--- config.mk ---
export PLATFORM = asap7
export DESIGN_NAME = hazard_ctrl
export DESIGN_NICKNAME = d
export VERILOG_FILES = /design/src/rtl/hazard_ctrl.sv
export SDC_FILE = /design/constraint.sdc
export NUM_CORES = 1
export LEC_CHECK = 0
export BUFFER_PORTS_ARGS = -buffer_cell BUFx2_ASAP7_75t_R
export CORE_AREA = 1 1 19 12
export CORNER = TC
export CTS_BUF_LIST = BUFx4_ASAP7_75t_R BUFx8_ASAP7_75t_R
export DETAILED_ROUTE_END_ITERATION = 8
export DIE_AREA = 0 0 20 13
export HOLD_SLACK_MARGIN = 3.0
export PLACE_DENSITY = 0.6
export REMOVE_ABC_BUFFERS = 1
export SETUP_SLACK_MARGIN = 30.0
export SLEW_MARGIN = 20
export SYNTH_ARGS = -nofsm -noshare
export SYNTH_HDL_FRONTEND = slang
export SYNTH_SLANG_ARGS = --single-unit
--- constraint.sdc ---
# times in ps, capacitances in fF
create_clock -name clk -period 1070 [get_ports clk]
set_clock_uncertainty 5 [all_clocks]
set_input_delay 107 -clock clk [delete_from_list [all_inputs] [get_ports clk]]
set_output_delay 107 -clock clk [all_outputs]
set_load 5 [all_outputs]
--- src/rtl/hazard_ctrl.sv ---
// Pipeline hazard controller: per-register pending-write scoreboard, RAW stall,
// taken-branch fetch/decode flush sequencing, stall statistics and deadlock flag.
module hazard_ctrl #(
    parameter int unsigned FLUSH_CYCLES = 1,
    parameter int unsigned CNT_W        = 16,
    parameter int unsigned TIMEOUT      = 8
) (
    input  logic             clk,
    input  logic             reset,
    input  logic             dec_valid,
    input  logic [3:0]       dec_rs1,
    input  logic [3:0]       dec_rs2,
    input  logic             dec_use1,
    input  logic             dec_use2,
    input  logic [3:0]       dec_rd,
    input  logic             dec_rwrite,
    input  logic             branch_taken,
    input  logic [3:0]       wb_rd,
    input  logic             wb_rwrite,
    output logic             stall_fetch,
    output logic             bubble_exe,
    output logic             flush_deco,
    output logic [15:0]      busy_mask,
    output logic [CNT_W-1:0] stall_count,
    output logic             deadlock
);

    localparam int unsigned NREG = 16;
    localparam int unsigned PW   = 2;
    localparam int unsigned FW   = 2;
    localparam int unsigned TW   = $clog2(TIMEOUT + 1);

    typedef enum logic {
        RUN,
        FLUSH
    } state_t;

    state_t         state;
    state_t         state_next;
    logic [FW-1:0]  fcnt;
    logic [FW-1:0]  fcnt_next;

    logic [PW-1:0]  pend      [NREG];
    logic [PW-1:0]  pend_next [NREG];
    logic [NREG-1:0] inc_vec;
    logic [NREG-1:0] dec_vec;
    logic [NREG-1:0] busy_next;

    logic [TW-1:0]  consec;

    logic hazard_c;
    logic flush_active_c;
    logic br_flush_c;
    logic issue_c;

    // RAW hazard against writes still in flight (including one writing back now)
    always_comb begin
        hazard_c = dec_valid & ((dec_use1 & (pend[dec_rs1] != '0)) |
                                (dec_use2 & (pend[dec_rs2] != '0)));
    end

    always_ff @(posedge clk) begin
        if (reset) begin
            state <= RUN;
            fcnt  <= '0;
        end else begin
            state <= state_next;
            fcnt  <= fcnt_next;
        end
    end

    // Flush sequencing; a stalled branch is ignored since its operands are not ready
    always_comb begin
        state_next     = state;
        fcnt_next      = fcnt;
        flush_active_c = 1'b0;
        br_flush_c     = 1'b0;
        case (state)
            RUN: begin
                br_flush_c = branch_taken & dec_valid & ~hazard_c;
                if (br_flush_c && (FLUSH_CYCLES > 1)) begin
                    state_next = FLUSH;
                    fcnt_next  = FW'(FLUSH_CYCLES - 1);
                end
            end
            FLUSH: begin
                flush_active_c = 1'b1;
                fcnt_next      = fcnt - 1'b1;
                if (fcnt == FW'(1)) begin
                    state_next = RUN;
                end
            end
            default: state_next = RUN;
        endcase
    end

    // While flushing, the decode slot is squashed, so it is never issued nor stalled
    always_comb begin
        issue_c     = dec_valid & ~hazard_c & ~flush_active_c;
        stall_fetch = ~reset & hazard_c & ~flush_active_c;
        bubble_exe  = ~reset & (hazard_c | flush_active_c);
        flush_deco  = ~reset & (br_flush_c | flush_active_c);
    end

    always_comb begin
        inc_vec = (issue_c & dec_rwrite) ? (NREG'(1) << dec_rd) : '0;
        dec_vec = wb_rwrite ? (NREG'(1) << wb_rd) : '0;
        for (int i = 0; i < NREG; i++) begin
            pend_next[i] = pend[i];
            if (inc_vec[i] && !dec_vec[i] && (pend[i] != 2'd3)) begin
                pend_next[i] = pend[i] + 2'd1;
            end else if (dec_vec[i] && !inc_vec[i] && (pend[i] != 2'd0)) begin
                pend_next[i] = pend[i] - 2'd1;
            end
            busy_next[i] = (pend_next[i] != '0);
        end
    end

    always_ff @(posedge clk) begin
        if (reset) begin
            for (int i = 0; i < NREG; i++) begin
                pend[i] <= '0;
            end
            busy_mask <= '0;
        end else begin
            for (int i = 0; i < NREG; i++) begin
                pend[i] <= pend_next[i];
            end
            busy_mask <= busy_next;
        end
    end

    // Stall statistics; deadlock latches on the TIMEOUT-th consecutive stall cycle
    always_ff @(posedge clk) begin
        if (reset) begin
            stall_count <= '0;
            consec      <= '0;
            deadlock    <= 1'b0;
        end else if (stall_fetch) begin
            if (stall_count != '1) begin
                stall_count <= stall_count + 1'b1;
            end
            if (consec != TW'(TIMEOUT)) begin
                consec <= consec + 1'b1;
            end
            if (consec >= TW'(TIMEOUT - 1)) begin
                deadlock <= 1'b1;
            end
        end else begin
            consec <= '0;
        end
    end

endmodule

==> impl_metrics.toml <==
[status]
status = "finished clean"

[placement]
placedCellCount = 736
port_buffers = 59
place_area_um2 = 79.3
place_hpwl_mm = 1.27
gp_congestion = 0.580

[timing]
slew_headroom_pct = 45.9
rsz0062_at_grt = "false"
tightestPinTransition_ps = 173
hold_violations = 0
fin_tns_setup_ps = 0
slew_viol_final = 0
min_period_ps = 648
max_freq_mhz = 1540
final-setup-viol-count = 0
finalCritPeriodShare_pct = 60.6

[cells_and_area]
antenna_cells = 0
finalNetCount = 691
design_area_um2 = 81.4
instances_no_fill = 752
layout-drive-gt1-share_pct = 30.2
area_delta_synth_final_pct = 6.63

[floorplanning]
dieHeight_um = 13
die_w_um = 20
core_um2 = 194
row_count = 40
io_pins = 60
die_area_um2 = 260
start_util_pct = 39.4

[synthesis]
yosys_warnings = 1
synthTopCellsByArea = "DFFHQNx1 (28%), AND3x1 (5.7%), OR3x1 (4.9%)"
syn_area_um2 = 76.3
syn_area_per_cell_um2 = 0.118
syn_inst = 644
synth.distinct_cells = 37
synth_top_cell_area_share_pct = 27.5
yosys.area.top_type = "DFFHQNx1"
ys_ff_latch = 72
synth_seq_area_share_pct = 27.5

[hold_path]
hold_start = "deadlock"
hp-class = "register to register"

[critical_path]
critPathLaunch = "pend[5][0]"
slowest_stage = "DFFHQNx1"
regToRegSetupSlack_ps = 569
crit_required_ps = 958
r2r_start = "pend[5][0]"
cp_max_fo = 21
max_stage_delay_ps = 96
crit_path_end_kind = "output port"
setup.worst_path.class = "register to output port"
crit_chain = "NAND3x1 > OA211x2 > OA33x2 > AND3x2 > OAI21x1 > INVx1 > BUFx2"
start_kind = "register"
critPathArrivalTime_ps = 536

[detailed_routing]
m4_length_um = 173
wl_m2_um = 746
wire_per_inst_um = 2.25
first_pass_iters = 4
antenna_left = 0
drt_iter0_drc = 136
m3_length_um = 731
vias_per_cell = 7.95
drc = 0
wirelength_mm = 1.69
dr_total_vias = 5977

[cts]
cts-root-buf = "BUFx4"
cts_setup_buffers = 0
clkTransAtPathRegs_ps = 30
cts_tree = "built"
cts_buffers = 9
cts_buffer_depth = 2
clkSinkCount = 72
htreeDepth = 3
ctsResizeCount = 0
clkLatencyLatePin_ps = 67
cts_hold_buf = 0

[power_and_ir_drop]
p_leak_uw = 0.0753
powerDensity_mw_per_mm2 = 1950
ir_drop_uv = 745

[flow_run]
maxCapViolCount = 0

[global_routing]
grt_use_total_pct = 7.95
grt_max_degree = 63
grt_pass1_vias = 5399
grt_pass1_wl_mm = 2.66
grt_overflow = 0
## cell usage after synthesis
cell,count
INVx1,83
DFFHQNx1,72
AND3x1,50
OR3x1,43
BUFx2,38
AND2x2,36
NAND2x1,34
NOR2x1,25
AO21x1,23
AOI21x1,23
OA21x2,21
OA211x2,20
OR4x1,19
OAI21x1,18
NAND3x1,16
OR2x2,16
AND4x1,13
AND5x1,12
AOI211x1,12
BUFx3,9
OR5x1,9
AO31x2,8
MAJx2,7
AO32x1,6
AOI22x1,5
OA31x2,5
OA33x2,4
XOR2x2,3
AND3x2,2
AO22x1,2
AOI221x1,2
BUFx6f,2
NOR3x1,2
AO211x2,1
AO221x1,1
AO33x2,1
OA221x2,1
## layout by cell type, fill, tap and decap left out, types with 16 or more instances in the layout
| master | synthesis | routed |
|---|---|---|
| INVx1 | 83 | 82 |
| AND2x2 | 36 | 36 |
| OR2x2 | 16 | 16 |
| OR3x1 | 43 | 43 |
| NAND2x1 | 34 | 34 |
| OA211x2 | 20 | 20 |
| AO21x1 | 23 | 23 |
| BUFx2 | 38 | 59 |
| OAI21x1 | 18 | 18 |
| AND3x1 | 50 | 50 |
| AOI21x1 | 23 | 23 |
| OA21x2 | 21 | 21 |
| NOR2x1 | 25 | 25 |
| DFFHQNx1 | 72 | 72 |
| OR4x1 | 19 | 19 |
| NAND3x1 | 16 | 16 |
## cells by family (layout without fill, tap and decap cells)
group                      after synthesis  in the layout  share of synthesized area, %
AOI/OAI and AO/OA                      153            153                          25.9
xor gates and xnor gates                 3              3                         0.631
adders and majority gates                7              7                          1.20
buffers and inverters                  132            160                          9.80
DFF                                     72             72                          27.5
and+or+nand+nor                        277            277                          34.9
## power breakdown
| group | leakage [µW] | switching [µW] | internal (µW) |
|---|---|---|---|
| clock | 0.00202 | 35.7 | 19.4 |
| combinational | 0.0576 | 15.5 | 7.62 |
| sequential | 0.0158 | 0.701 | 79.8 |
| total | 0.0753 | 51.9 | 107 |
## routing by layer
metal	up-vias	part of all wire (%)	GRT usage [%]
M1	2337	-	-
M2	3180	44	20.3
M3	407	43	14.2
M4	53	10	2.52
M5	0	2.5	1.76
M6	0	0	0
M7	-	0	0
## final timing paths
kind	end	cells past startpoint
hold / removal	deadlock	1
hold reg to reg	deadlock	1
setup / recovery	stall_fetch	7
setup reg to reg	stall_count[0]	8
## per-stage QoR
| step | hold slack [ps] | setup slack (ps) | total power [µW] | utilization [%] |
|---|---|---|---|---|
| floorplan | 46.0 | 540 | 99.7 | - |
| global placement | 49.1 | 458 | 107 | 40.9 |
| detailed placement | 49.7 | 446 | 107 | 40.9 |
| CTS | 49.3 | 427 | 160 | 42.0 |
| global route | 51.2 | 400 | 163 | 42.0 |
| finish | 48.6 | 422 | 159 | 42.0 |
## layout make-up
class | instances | area, µm²
clock buffer | 9 | 0.919
inverter | 83 | 3.65
multi-input combinational | 440 | 47.8
fill | 962 | 112
timing repair buffer | 61 | 4.48
clock inverter | 7 | 1.17
sequential | 72 | 21.0
tap | 80 | 2.33
## flip-flops by register name (all words and copies together), names as in the netlist
name and cells:
fcnt 2, pend 32, state 1, consec 4
stall_count 16, busy_mask 16, deadlock 1
## worst max-delay path, delay by kind of cell (launching register included)
kind	cells	cell delay, ps
AND/OR/NAND/NOR	2	60
buffers and inverters	2	131
AO/OA/AOI/OAI	3	170
flip-flops	1	96
Power figures use the tool's default switching activity.
